===== config.mk =====
export PLATFORM = ihp-sg13g2
export DESIGN_NAME = domain_read_port
export DESIGN_NICKNAME = d
export VERILOG_FILES = /design/src/rtl/domain_pkg.sv /design/src/rtl/dom_req_slot.sv /design/src/rtl/domain_read_port.sv
export SDC_FILE = /design/constraint.sdc
export NUM_CORES = 1
export LEC_CHECK = 0
export BUFFER_PORTS_ARGS = -buffer_cell sg13g2_buf_2
export CAP_MARGIN = 10
export CORE_UTILIZATION = 45
export DETAILED_ROUTE_END_ITERATION = 8
export GPL_TIMING_DRIVEN = 1
export HOLD_SLACK_MARGIN = 0.05
export MAX_ROUTING_LAYER = Metal4
export PLACE_DENSITY = 0.77
export SLEW_MARGIN = 5
export SYNTH_ARGS = -nofsm -noshare
export SYNTH_HDL_FRONTEND = slang
export SYNTH_SLANG_ARGS = --single-unit

===== constraint.sdc =====
create_clock -name clk -period 1.15 [get_ports clk]
set_clock_uncertainty 0.2 [all_clocks]
set_input_delay 0.0575 -clock clk [delete_from_list [all_inputs] [get_ports clk]]
set_output_delay 0.0575 -clock clk [all_outputs]
set_load 0.05 [all_outputs]

===== src/rtl/domain_pkg.sv =====
// Shared domain definitions for the domain-tagged register bank read path.
// A flow from src to dst is permitted when src is no more secret than dst.
package domain_pkg;

    localparam int NUM_DOM = 2;

    typedef logic dom_t;

    localparam dom_t DOM_L = 1'b0;
    localparam dom_t DOM_H = 1'b1;

    function automatic logic dom_flows(input dom_t src, input dom_t dst);
        return src <= dst;
    endfunction

endpackage


===== src/rtl/dom_req_slot.sv =====
// Single-entry request buffer for one domain: holds the captured read
// address until the schedule serves it.
module dom_req_slot #(
    parameter int AW = 2
) (
    input  logic          clk,
    input  logic          rst,
    input  logic          req_valid_i,
    input  logic [AW-1:0] req_addr_i,
    input  logic          serve_i,
    output logic          req_ready_o,
    output logic          full_o,
    output logic [AW-1:0] addr_o
);

    logic          full_q, full_d;
    logic [AW-1:0] addr_q, addr_d;

    // serve_i implies full, and a handshake implies empty, so they never collide.
    always_comb begin
        full_d = full_q;
        addr_d = addr_q;
        if (serve_i) begin
            full_d = 1'b0;
        end else if (req_valid_i && !full_q) begin
            full_d = 1'b1;
            addr_d = req_addr_i;
        end
    end

    always_ff @(posedge clk) begin
        if (rst) begin
            full_q <= 1'b0;
            addr_q <= '0;
        end else begin
            full_q <= full_d;
            addr_q <= addr_d;
        end
    end

    assign req_ready_o = !full_q;
    assign full_o      = full_q;
    assign addr_o      = addr_q;

endmodule


===== src/rtl/domain_read_port.sv =====
// TDM read port over a domain-tagged bank: each domain is served only at the
// start of its own fixed slot, so domain-1 activity cannot shift domain-0 timing.
module domain_read_port
    import domain_pkg::*;
#(
    parameter int  WIDTH    = 3,
    parameter int  DEPTH    = 4,
    parameter int  SLOT_LEN = 2,
    localparam int AW       = $clog2(DEPTH)
) (
    input  logic                            clk,
    input  logic                            rst,
    input  logic                            wr_en,
    input  logic [AW-1:0]                   wr_addr,
    input  logic [WIDTH-1:0]                wr_data,
    input  dom_t                            wr_dom,
    input  logic [NUM_DOM-1:0]              req_valid,
    input  logic [NUM_DOM-1:0][AW-1:0]      req_addr,
    output logic [NUM_DOM-1:0]              req_ready,
    output logic [NUM_DOM-1:0]              resp_valid,
    output logic [NUM_DOM-1:0][WIDTH-1:0]   resp_data,
    output logic [NUM_DOM-1:0]              resp_err
);

    localparam int CW = $clog2(SLOT_LEN);

    if (SLOT_LEN < 2) begin : g_bad_slot_len
        $error("domain_read_port: SLOT_LEN must be at least 2");
    end
    if ((1 << AW) != DEPTH) begin : g_bad_depth
        $error("domain_read_port: DEPTH must be a power of 2");
    end

    logic [CW-1:0]                 slot_cnt_q, slot_cnt_d;
    dom_t                          slot_owner_q, slot_owner_d;

    logic [WIDTH-1:0]              bank_data_q [DEPTH];
    dom_t                          bank_tag_q  [DEPTH];

    logic [NUM_DOM-1:0]            full;
    logic [NUM_DOM-1:0]            serve;
    logic [NUM_DOM-1:0]            rd_ok;
    logic [NUM_DOM-1:0][AW-1:0]    slot_addr;
    logic [NUM_DOM-1:0][WIDTH-1:0] rd_data;

    logic [NUM_DOM-1:0]            resp_valid_q, resp_valid_d;
    logic [NUM_DOM-1:0]            resp_err_q, resp_err_d;
    logic [NUM_DOM-1:0][WIDTH-1:0] resp_data_q, resp_data_d;

    // Free-running schedule; nothing but reset may ever influence it.
    always_comb begin
        slot_cnt_d   = slot_cnt_q + CW'(1);
        slot_owner_d = slot_owner_q;
        if (slot_cnt_q == CW'(SLOT_LEN - 1)) begin
            slot_cnt_d   = '0;
            slot_owner_d = ~slot_owner_q;
        end
    end

    always_ff @(posedge clk) begin
        if (rst) begin
            slot_cnt_q   <= '0;
            slot_owner_q <= DOM_L;
        end else begin
            slot_cnt_q   <= slot_cnt_d;
            slot_owner_q <= slot_owner_d;
        end
    end

    // Reads in the write cycle see the pre-write entry.
    always_ff @(posedge clk) begin
        if (rst) begin
            for (int i = 0; i < DEPTH; i++) begin
                bank_data_q[i] <= '0;
                bank_tag_q[i]  <= DOM_L;
            end
        end else if (wr_en) begin
            bank_data_q[wr_addr] <= wr_data;
            bank_tag_q[wr_addr]  <= wr_dom;
        end
    end

    for (genvar d = 0; d < NUM_DOM; d++) begin : g_dom
        dom_req_slot #(
            .AW (AW)
        ) u_slot (
            .clk         (clk),
            .rst         (rst),
            .req_valid_i (req_valid[d]),
            .req_addr_i  (req_addr[d]),
            .serve_i     (serve[d]),
            .req_ready_o (req_ready[d]),
            .full_o      (full[d]),
            .addr_o      (slot_addr[d])
        );

        assign serve[d]   = full[d] && (slot_owner_q == dom_t'(d)) && (slot_cnt_q == '0);
        assign rd_data[d] = bank_data_q[slot_addr[d]];
        assign rd_ok[d]   = dom_flows(bank_tag_q[slot_addr[d]], dom_t'(d));
    end

    always_comb begin
        resp_valid_d = serve;
        resp_data_d  = resp_data_q;
        resp_err_d   = resp_err_q;
        for (int d = 0; d < NUM_DOM; d++) begin
            if (serve[d]) begin
                resp_data_d[d] = rd_ok[d] ? rd_data[d] : '0;
                resp_err_d[d]  = ~rd_ok[d];
            end
        end
    end

    always_ff @(posedge clk) begin
        if (rst) begin
            resp_valid_q <= '0;
            resp_data_q  <= '0;
            resp_err_q   <= '0;
        end else begin
            resp_valid_q <= resp_valid_d;
            resp_data_q  <= resp_data_d;
            resp_err_q   <= resp_err_d;
        end
    end

    assign resp_valid = resp_valid_q;
    assign resp_data  = resp_data_q;
    assign resp_err   = resp_err_q;

endmodule


==> metrics.txt, run 1 <==
Die H 117 um; clock sink total 35; total number of vias 1,251; Worst path slowest cell dlygate4sd3_1; critical-path maximum fanout 4; Yosys cell types 27; hold path startpoint wr_en; post-CTS sizing 0; leakage 177 nW; Fmax 0.898 GHz; worst slack at placement 0.140 ns; worst vdd ir 5.02 mV; worst slew pin tran 0.231 ns; H-tree depth 3; largest net degree at the start of global routing 9; internal power 2.12 mW; sw frac 0.163; Synth top cells by count dfrbpq_1 (35), nor2b_1 (21), nand2_1 (18), a21oi_1 (12), mux2_1 (12); vias per inst 5.04; Final HPWL DP 3.73 mm; Period Utilization, post-route 0.969; setup TNS 0 ns; Critical Path AT 1.01 ns; post-layout util 0.611; combinational cell fraction of total power 0.090; mapped cell area 3040 um2; Area growth, synth to finish 30.2%; first-pass GRT wire length 7.86 mm; TAP cells 0; top-count cell post-synth dfrbpq_1; Worst setup EP type flop; Port Buffers 25; fillcell total 344; Residual DRC 0; Worst-Skew Late Latency 0.22 ns; Die Footprint 13,700 um2; Die X 117 um; clock buffer depth 2; Antenna Nets Post-Route 0; register share of total power 0.681; fin cells 248; initial antenna violation count 0; total wire length 4.88 mm; drt wl/cell 19.7 um; Placer Congestion 0.578; final setup fails 0; status completed; Initial DRC Count 107; final hold vios 0; max-capacitance violation count 0; CP Cell Sequence buf_2 -> inv_2 -> dlygate4sd3_1 -> nor3_2 -> mux2_1 -> nor2b_1; Ys Warns 1; Crit path largest cell delay 0.39 ns; Starting Density 0.470; io pins 27; post-synthesis average cell area 19.5 um2; Synth top area share 0.564; max-fanout violation count 0; gr ovfl total 0; clock root cell buf_4; RSZ-0062 raised after global routing false; nets 260; pwr dens 641 nW/um2; crit path kind input port to flop; FF+latch count, synth 35; Synth Instances 156; CTS tree done; placed cell count 215; hold path cells 4; Slew Limit Headroom 0.908; sequential share of the synthesized area 0.564; Clk network pwr share 0.229; Clk pin slew, worst setup/hold paths 0.04 ns; post-synth top area cell dfrbpq_1; core footprint 6480 um2; FF-to-FF End resp_err[0]; Crit path max-delay family buffers and inverters; Worst Reg2Reg Path Length in Cells 3; GRT Util Overall 0.0741; sw power 415 uW; worst path setup slack after routing 0.0360 ns; Hold Path End bank_tag_q[1]; WP buf/inv 3; synth top area cells dfrbpq_1 (56%), mux2_1 (7.2%), nor2b_1 (6.3%), mux4_1 (5.0%), nand2_1 (4.3%); final max-slew violation count 0; Required @ worst endpoint 1.05 ns; DR pass1 iterations 4; minimum clock period 1.11 ns; Ant. Diodes 0; vias in the first global route 1,354; Hold WC Path Type input port to flop; CP Launch Type input port; top_reg_cell synth dfrbpq_1; # rows 21; TritonCTS buffer count 9; share of layout cells above drive strength 1 0.161; r2r setup slk 0.13 ns
## flip-flops by register name (all words and copies together), names as in the netlist, named ones only
name,count
g_dom.u_slot.full_o,2
slot_cnt_q,1
g_dom.u_slot.addr_o,4
resp_valid,2
resp_err,1
bank_data_q,12
resp_data,6
slot_owner_q,1
bank_tag_q,4
## power groups by stage
| stage | logic [mW] | clock network (mW) | registers [mW] |
|---|---|---|---|
| finish | 0.228 | 0.583 | 1.73 |
| global route | 0.250 | 0.647 | 1.73 |
| CTS | 0.226 | 0.597 | 1.73 |
| detailed placement | 0.192 | 0 | 1.75 |
| global placement | 0.188 | 0 | 1.75 |
| floorplan | 0.139 | 0 | 1.75 |
## what timing repair did
item / in CTS / in global routing
setup buffers: 0 / 0
setup endpoints to repair: 0 / 4
hold buffers: 19 / 0
endpoints found under the hold margin: 35 / 0
## per-layer routing
metal	wire length (um)	track usage	vias to the layer above	share of wire
Metal1	-	-	702	-
Metal2	2620	0.133	523	0.54
Metal3	2150	0.0845	26	0.44
Metal4	118	0.00173	0	0.024
Metal5	0	-	-	0
## metrics by stage
stage	hold slack (ns)	power [mW]	area, um2
2_1_floorplan	-0.0404	1.89	3290
3_3_place_gp	0.0311	1.94	3490
3_5_place_dp	0.0369	1.94	3490
4_1_cts	0.0601	2.55	3960
5_1_grt	0.0727	2.63	3960
6_report	0.0641	2.54	3960
## cell type report
| type | count | area (um2) | area share |
|---|---|---|---|
| Sequential cell | 35 | 1710 | 0.433 |
| Multi-Input combinational cell | 105 | 1190 | 0.301 |
| Timing Repair Buffer | 51 | 588 | 0.148 |
| Tie cell | 36 | 261 | 0.0660 |
| Clock buffer | 9 | 131 | 0.0330 |
| Inverter | 7 | 45.4 | 0.0115 |
| Clock inverter | 5 | 27.2 | 0.00687 |
## cells in the final DEF, fill, tap and decap left out, drive strengths merged
master       count
mux4             4
nand2           19
mux2            12
buf             41
a221oi           3
tiehi           35
a22oi            3
dlygate4sd3     19
nor3             3
a21oi           12
nand2b           9
and2             1
tielo            1
nor2b           21
xnor2            1
nor2             7
o21ai            4
a21o             4
dfrbpq          35
nand3            2
inv             12
## worst reg2reg max path: cells and delay by family, from the launching register on
family | cells | stage delay, ns
compound gates | 1 | 0.10
flops | 1 | 0.26
mux | 1 | 0.27
simple gates | 1 | 0.08
## cells by family (layout without fill, tap and decap cells)
group | count (synthesis) | after routing | synth area share
AO/OA/AOI/OAI | 26 | 26 | 0.0894
XOR/XNOR | 1 | 1 | 0.00477
buffers and inverters | 14 | 72 | 0.0394
flip-flops | 35 | 35 | 0.564
multiplexers | 16 | 16 | 0.122
other | 2 | 36 | 0.00477
AND/OR/NAND/NOR | 62 | 62 | 0.177
## worst max path at each step
stage               startpoint                end  slack, ns  cells after the start
detailed placement        flop        resp_err[0]       0.14                      3
floorplan                 flop        resp_err[0]       0.20                      3
global route             wr_en  bank_data_q[0][0]     0.0001                      6
global placement    wr_addr[1]  bank_data_q[1][0]       0.17                      5
CTS                      wr_en  bank_data_q[0][1]       0.04                      6
finish                   wr_en  bank_data_q[0][1]       0.04                      6
No activity file was read; power rests on OpenSTA's default activity.
==> inputs of run 2 (changes only) <==
Settings changed: CORE_UTILIZATION 45 to 51, PLACE_DENSITY 0.77 to 0.84.
==> run 2 against run 1 <==
Net effect: design area increased by 0.46%; setup slack got worse by 0.012 ns; maximum frequency is 1.0% lower; cell count is the same; clock-buffer cell count unchanged; clock power decreased by 1%; first-iteration DRC count decreased by 59%; critical path depth fell by 1; highest routed layer unchanged.
==> metrics.txt, run 2 (synthesis results as in run 1) <==
status completed (unchanged); Hold Path End bank_data_q[3][2] (was bank_tag_q[1]); Critical Path AT 1.02 ns (was 1.01 ns); clock buffer depth 2 (unchanged); # rows 20 (was 21); Power, Total 2.54 mW (about the same); worst slew pin tran 0.256 ns (was 0.231 ns); drt wl/cell 19.9 um (was 19.7 um); r2r setup slk 0.14 ns (was 0.13 ns); clock sink total 35 (unchanged); Final HPWL DP 3.82 mm (was 3.73 mm); CTS tree done (unchanged); Antenna Nets Post-Route 0 (unchanged); Starting Density 0.524 (was 0.470); core footprint 5810 um2 (was 6480 um2); worst vdd ir 4.54 mV (was 5.02 mV); TritonCTS buffer count 9 (unchanged); worst slack at placement 0.140 ns (about the same); Ant. Diodes 0 (unchanged); Die H 112 um (was 117 um); clock root cell buf_4 (unchanged); max-fanout violation count 0 (unchanged); Fmax 0.888 GHz (was 0.898 GHz); GRT Util Overall 0.0847 (was 0.0741); final hold vios 0 (unchanged); RSZ-0062 raised after global routing false (unchanged); worst path setup slack after routing 0.0245 ns (was 0.0360 ns); Die Footprint 12,600 um2 (was 13,700 um2); setup TNS 0 ns (unchanged); Clk pin slew, worst setup/hold paths 0.04 ns (about the same); leakage 140 nW (was 177 nW); Area growth, synth to finish 30.8% (was 30.2%); worst hold margin 0.0711 ns (was 0.0641 ns); Period Utilization, post-route 0.979 (was 0.969); Residual DRC 0 (unchanged); Worst Reg2Reg Path Length in Cells 3 (unchanged); hold path cells 4 (unchanged); Die X 112 um (was 117 um); Required @ worst endpoint 1.04 ns (was 1.05 ns); minimum clock period 1.13 ns (was 1.11 ns); Hold WC Path Type input port to flop (unchanged); vias in the first global route 1,321 (was 1,354); final setup fails 0 (unchanged); TAP cells 0 (unchanged); Worst setup EP type flop (unchanged); share of layout cells above drive strength 1 0.169 (was 0.161); crit path kind input port to flop (unchanged); max-capacitance violation count 0 (unchanged); critical-path maximum fanout 4 (unchanged); first-pass GRT wire length 8.16 mm (was 7.86 mm); total number of vias 1,237 (was 1,251); Worst-Skew Late Latency 0.22 ns (about the same); nets 260 (unchanged); FF-to-FF End resp_err[0] (unchanged); CP Launch Type input port (unchanged); total wire length 4.95 mm (was 4.88 mm); Placer Congestion 0.595 (was 0.578); io pins 27 (unchanged); Slew Limit Headroom 0.898 (was 0.908); final max-slew violation count 0 (unchanged); fin cells 248 (unchanged); Biggest register bank_data_q (unchanged); hold path startpoint wr_en (unchanged); Initial DRC Count 44 (was 107); max reg flops 12 (unchanged); pwr dens 638 nW/um2 (was 641 nW/um2); vias per inst 4.99 (was 5.04); gr ovfl total 0 (unchanged); placed cell count 214 (was 215); H-tree depth 3 (unchanged); initial antenna violation count 0 (unchanged); Port Buffers 25 (unchanged); largest net degree at the start of global routing 9 (unchanged); most frequent cells in the layout dfrbpq_1 (35), tiehi (35), buf_2 (26) (was dfrbpq_1 (35), tiehi (35), buf_2 (25)); DR pass1 iterations 4 (unchanged)
[run 2: cell types whose count changed in the layout (fill, tap and decap cells not counted)]
cell,before,now
buf_1,7,5
buf_2,25,26
buf_8,0,1
[run 2: final cells by class]
type / count / area (um2)
fillers: 265 / 1830
flip-flops and latches: 35 / 1710
multi-input cells: 105 / 1190
repair buffers: 51 / 606
tie cells: 36 / 261
clock buffers: 9 / 131
inverters: 7 / 45.4
clock inverters: 5 / 27.2
[run 2: where the power goes]
part	internal, mW	total (mW)	switching (mW)
registers	1.70	1.73	0.0276
clock network	0.299	0.576	0.277
logic	0.126	0.232	0.106
total	2.13	2.54	0.410
[run 2: worst max-delay path by stage]
stage                           from  slack [ns]                end  cells after the start
after global routing      wr_data[2]       0.003  bank_data_q[2][2]                      5
after CTS                      wr_en        0.02  bank_data_q[0][0]                      6
final                     wr_data[2]        0.02  bank_data_q[2][2]                      5
after global placement    wr_addr[1]        0.17  bank_data_q[1][0]                      5
after detailed placement  wr_addr[1]        0.14  bank_data_q[1][0]                      5
after floorplan                 flop        0.20        resp_err[0]                      3
[run 2: worst max-delay path, stage by stage]
cell and delay [ns]:
dlygate4sd3_1 0.34, buf_2 0.09, nand2_1 0.06, dlygate4sd3_1 0.40, a21oi_1 0.07
[run 2: per-stage QoR]
step                area, um2   util
global placement         3490  0.601
finish                   3980  0.685
CTS                      3960  0.681
floorplan                3290      -
detailed placement       3490  0.601
global route             3980  0.685
[run 2: metal layers]
metal / track usage / wire [um] / up-vias
Metal5: - / 0 / -
Metal4: 0.00231 / 130 / 0
Metal3: 0.0910 / 1990 / 17
Metal2: 0.159 / 2830 / 514
Metal1: - / - / 706
[run 2: timing repair]
action,4_1_cts,5_1_grt
endpoints found under the setup margin,0,4
hold buffers,19,0
endpoints found under the hold margin,31,0
gates resized for setup,0,0
setup buffers,0,1
==> inputs of run 3 (changes only) <==
Clock period 1.15 ns to 1.3 ns, I/O delays scaled along.
==> run 3 against run 2 <==
Net effect: global-route usage increased by 0.21 points; critical path depth increased by 1; die area unchanged; sequential share of layout area increased by 0.22 points; clock-buffer cell count unchanged; power decreased by 11%; design area decreased by 0.50%; highest routed layer unchanged.
==> metrics.txt, run 3 (synthesis results as in run 1) <==
Initial DRC Count 88 (was 44); clock sink total 35 (unchanged); status completed (unchanged); Hold Path End bank_data_q[1][1] (was bank_data_q[3][2]); Clk pin slew, worst setup/hold paths 0.04 ns (about the same); DR pass1 iterations 4 (unchanged); TritonCTS buffer count 9 (unchanged); Residual DRC 0 (unchanged); leakage 139 nW (was 140 nW); Critical Path AT 1.15 ns (was 1.02 ns); RSZ-0062 raised after global routing false (unchanged); Die Footprint 12,600 um2 (unchanged); GRT Util Overall 0.0868 (was 0.0847); clock buffer depth 2 (unchanged); clock root cell buf_4 (unchanged); pwr dens 570 nW/um2 (was 638 nW/um2); Crit path largest cell delay 0.40 ns (about the same); worst slack at placement 0.262 ns (was 0.140 ns); max-capacitance violation count 0 (unchanged); crit path kind input port to flop (unchanged); total wire length 5.07 mm (was 4.95 mm); Slew Limit Headroom 0.890 (was 0.898); WP buf/inv 3 (unchanged); final setup fails 0 (unchanged); Crit path max-delay family buffers and inverters (unchanged); Hold WC Path Type input port to flop (unchanged); final max-slew violation count 0 (unchanged); Setup Fix Bufs, Post-CTS 0 (unchanged); worst slew pin tran 0.275 ns (was 0.256 ns); Final HPWL DP 3.85 mm (was 3.82 mm); Starting Density 0.524 (unchanged); Detail Route Metal4 WL 114 um (was 130 um); Metal2 WL 2.84 mm (was 2.83 mm); setup TNS 0 ns (unchanged); worst vdd ir 4.08 mV (was 4.54 mV); Area growth, synth to finish 30.1% (was 30.8%); H-tree depth 3 (unchanged); initial antenna violation count 0 (unchanged); r2r setup slk 0.15 ns (was 0.14 ns); Worst-Skew Late Latency 0.22 ns (about the same); Required @ worst endpoint 1.20 ns (was 1.04 ns); CP Launch Type input port (unchanged); gr ovfl total 0 (unchanged); io pins 27 (unchanged); Ant. Diodes 0 (unchanged); total number of vias 1,272 (was 1,237); CP Cell Sequence dlygate4sd3_1 -> buf_2 -> nor2b_2 -> nand2_1 -> dlygate4sd3_1 -> a21oi_2 (was dlygate4sd3_1 -> buf_2 -> nand2_1 -> dlygate4sd3_1 -> a21oi_1); max reg flops 12 (unchanged); Die X 112 um (unchanged); largest net degree at the start of global routing 9 (unchanged); minimum clock period 1.25 ns; Worst path slowest cell dlygate4sd3_1 (unchanged); final hold vios 0 (unchanged); Placer Congestion 0.594 (was 0.595); first-pass GRT wire length 8.36 mm (was 8.16 mm); Antenna Nets Post-Route 0 (unchanged); Worst setup EP type flop (unchanged); Fmax 0.797 GHz; Port Buffers 25 (unchanged); worst path setup slack after routing 0.0452 ns (was 0.0245 ns); Die H 112 um (unchanged); vias per inst 5.17 (was 4.99); most frequent cells in the layout dfrbpq_1 (35), tiehi (35), buf_2 (25) (was dfrbpq_1 (35), tiehi (35), buf_2 (26)); reg2reg start g_dom[0].u_slot.full_o; share of layout cells above drive strength 1 0.175 (was 0.169); vias in the first global route 1,308 (was 1,321); drt wl/cell 20.6 um (was 19.9 um); Worst Reg2Reg Path Length in Cells 4 (was 3); CTS tree done (unchanged); core footprint 5810 um2 (unchanged); # rows 20 (unchanged); Period Utilization, post-route 0.965; hold path startpoint wr_en (unchanged); top sig layer Metal4 (unchanged); Metal3 Wirelength 2.11 mm (was 1.99 mm); cell depth of the worst setup path 6 (was 5); most frequent CP cell dlygate4sd3_1 (unchanged); TAP cells 0 (unchanged); FF-to-FF End g_dom[0].u_slot.addr_o[1] (was resp_err[0]); nets 258 (was 260); critical-path maximum fanout 4 (unchanged); Biggest register bank_data_q (unchanged); max-fanout violation count 0 (unchanged); hold path cells 4 (unchanged)
run 3: cell count changes in the layout (fill, tap and decap cells not counted), sizes merged:
cell	delta
buf	-2
run 3: report_power, final:
group	total, mW	internal (mW)	switching (mW)
combinational	0.203	0.109	0.0938
clock	0.521	0.265	0.256
sequential	1.53	1.51	0.0261
total	2.26	1.88	0.376
run 3: per-stage QoR:
stage                     utilization  area [um2]  power [mW]  hold WS, ns  cells
after global routing            0.682        3960        2.33       0.0807    246
after detailed placement        0.599        3480        1.72       0.0434    213
after global placement          0.599        3480        1.71       0.0347    213
after floorplan                     -        3290        1.67      -0.0329    190
final                           0.682        3960        2.26       0.0708    246
after CTS                       0.680        3950        2.26       0.0748    246
run 3: worst max-delay path by stage:
stage,slack [ns],start,end
detailed placement,0.26,wr_addr[1],bank_data_q[1][2]
floorplan,0.35,flop,resp_err[0]
global placement,0.28,wr_addr[1],bank_data_q[3][1]
global route,0.02,req_valid[0],g_dom[0].u_slot.addr_o[1]
CTS,0.03,req_valid[0],g_dom[0].u_slot.addr_o[1]
finish,0.05,req_valid[0],g_dom[0].u_slot.addr_o[1]
run 3: repair_timing:
action	4_1_cts	5_1_grt
endpoints found under the hold margin	35	0
setup endpoints to repair	0	4
resized for setup	0	3
hold buffers	19	0
run 3: metal layers:
metal | GRT usage | vias up
Metal1 | - | 707
Metal2 | 0.172 | 542
Metal3 | 0.0878 | 23
Metal4 | 0 | 0
Metal5 | - | -
run 3: layout make-up:
type                       count  area, um2
clock buffer                   9        131
clock inverter                 5       27.2
fill                         281       1850
inverter                       7       45.4
multi-input combinational    105       1210
sequential                    35       1710
tie                           36        261
timing repair buffer          49        573
run 3: worst min-delay path: stages:
cell     delay [ns]
buf_2          0.07
nand3_1        0.11
mux2_1         0.15
nor2b_1        0.07
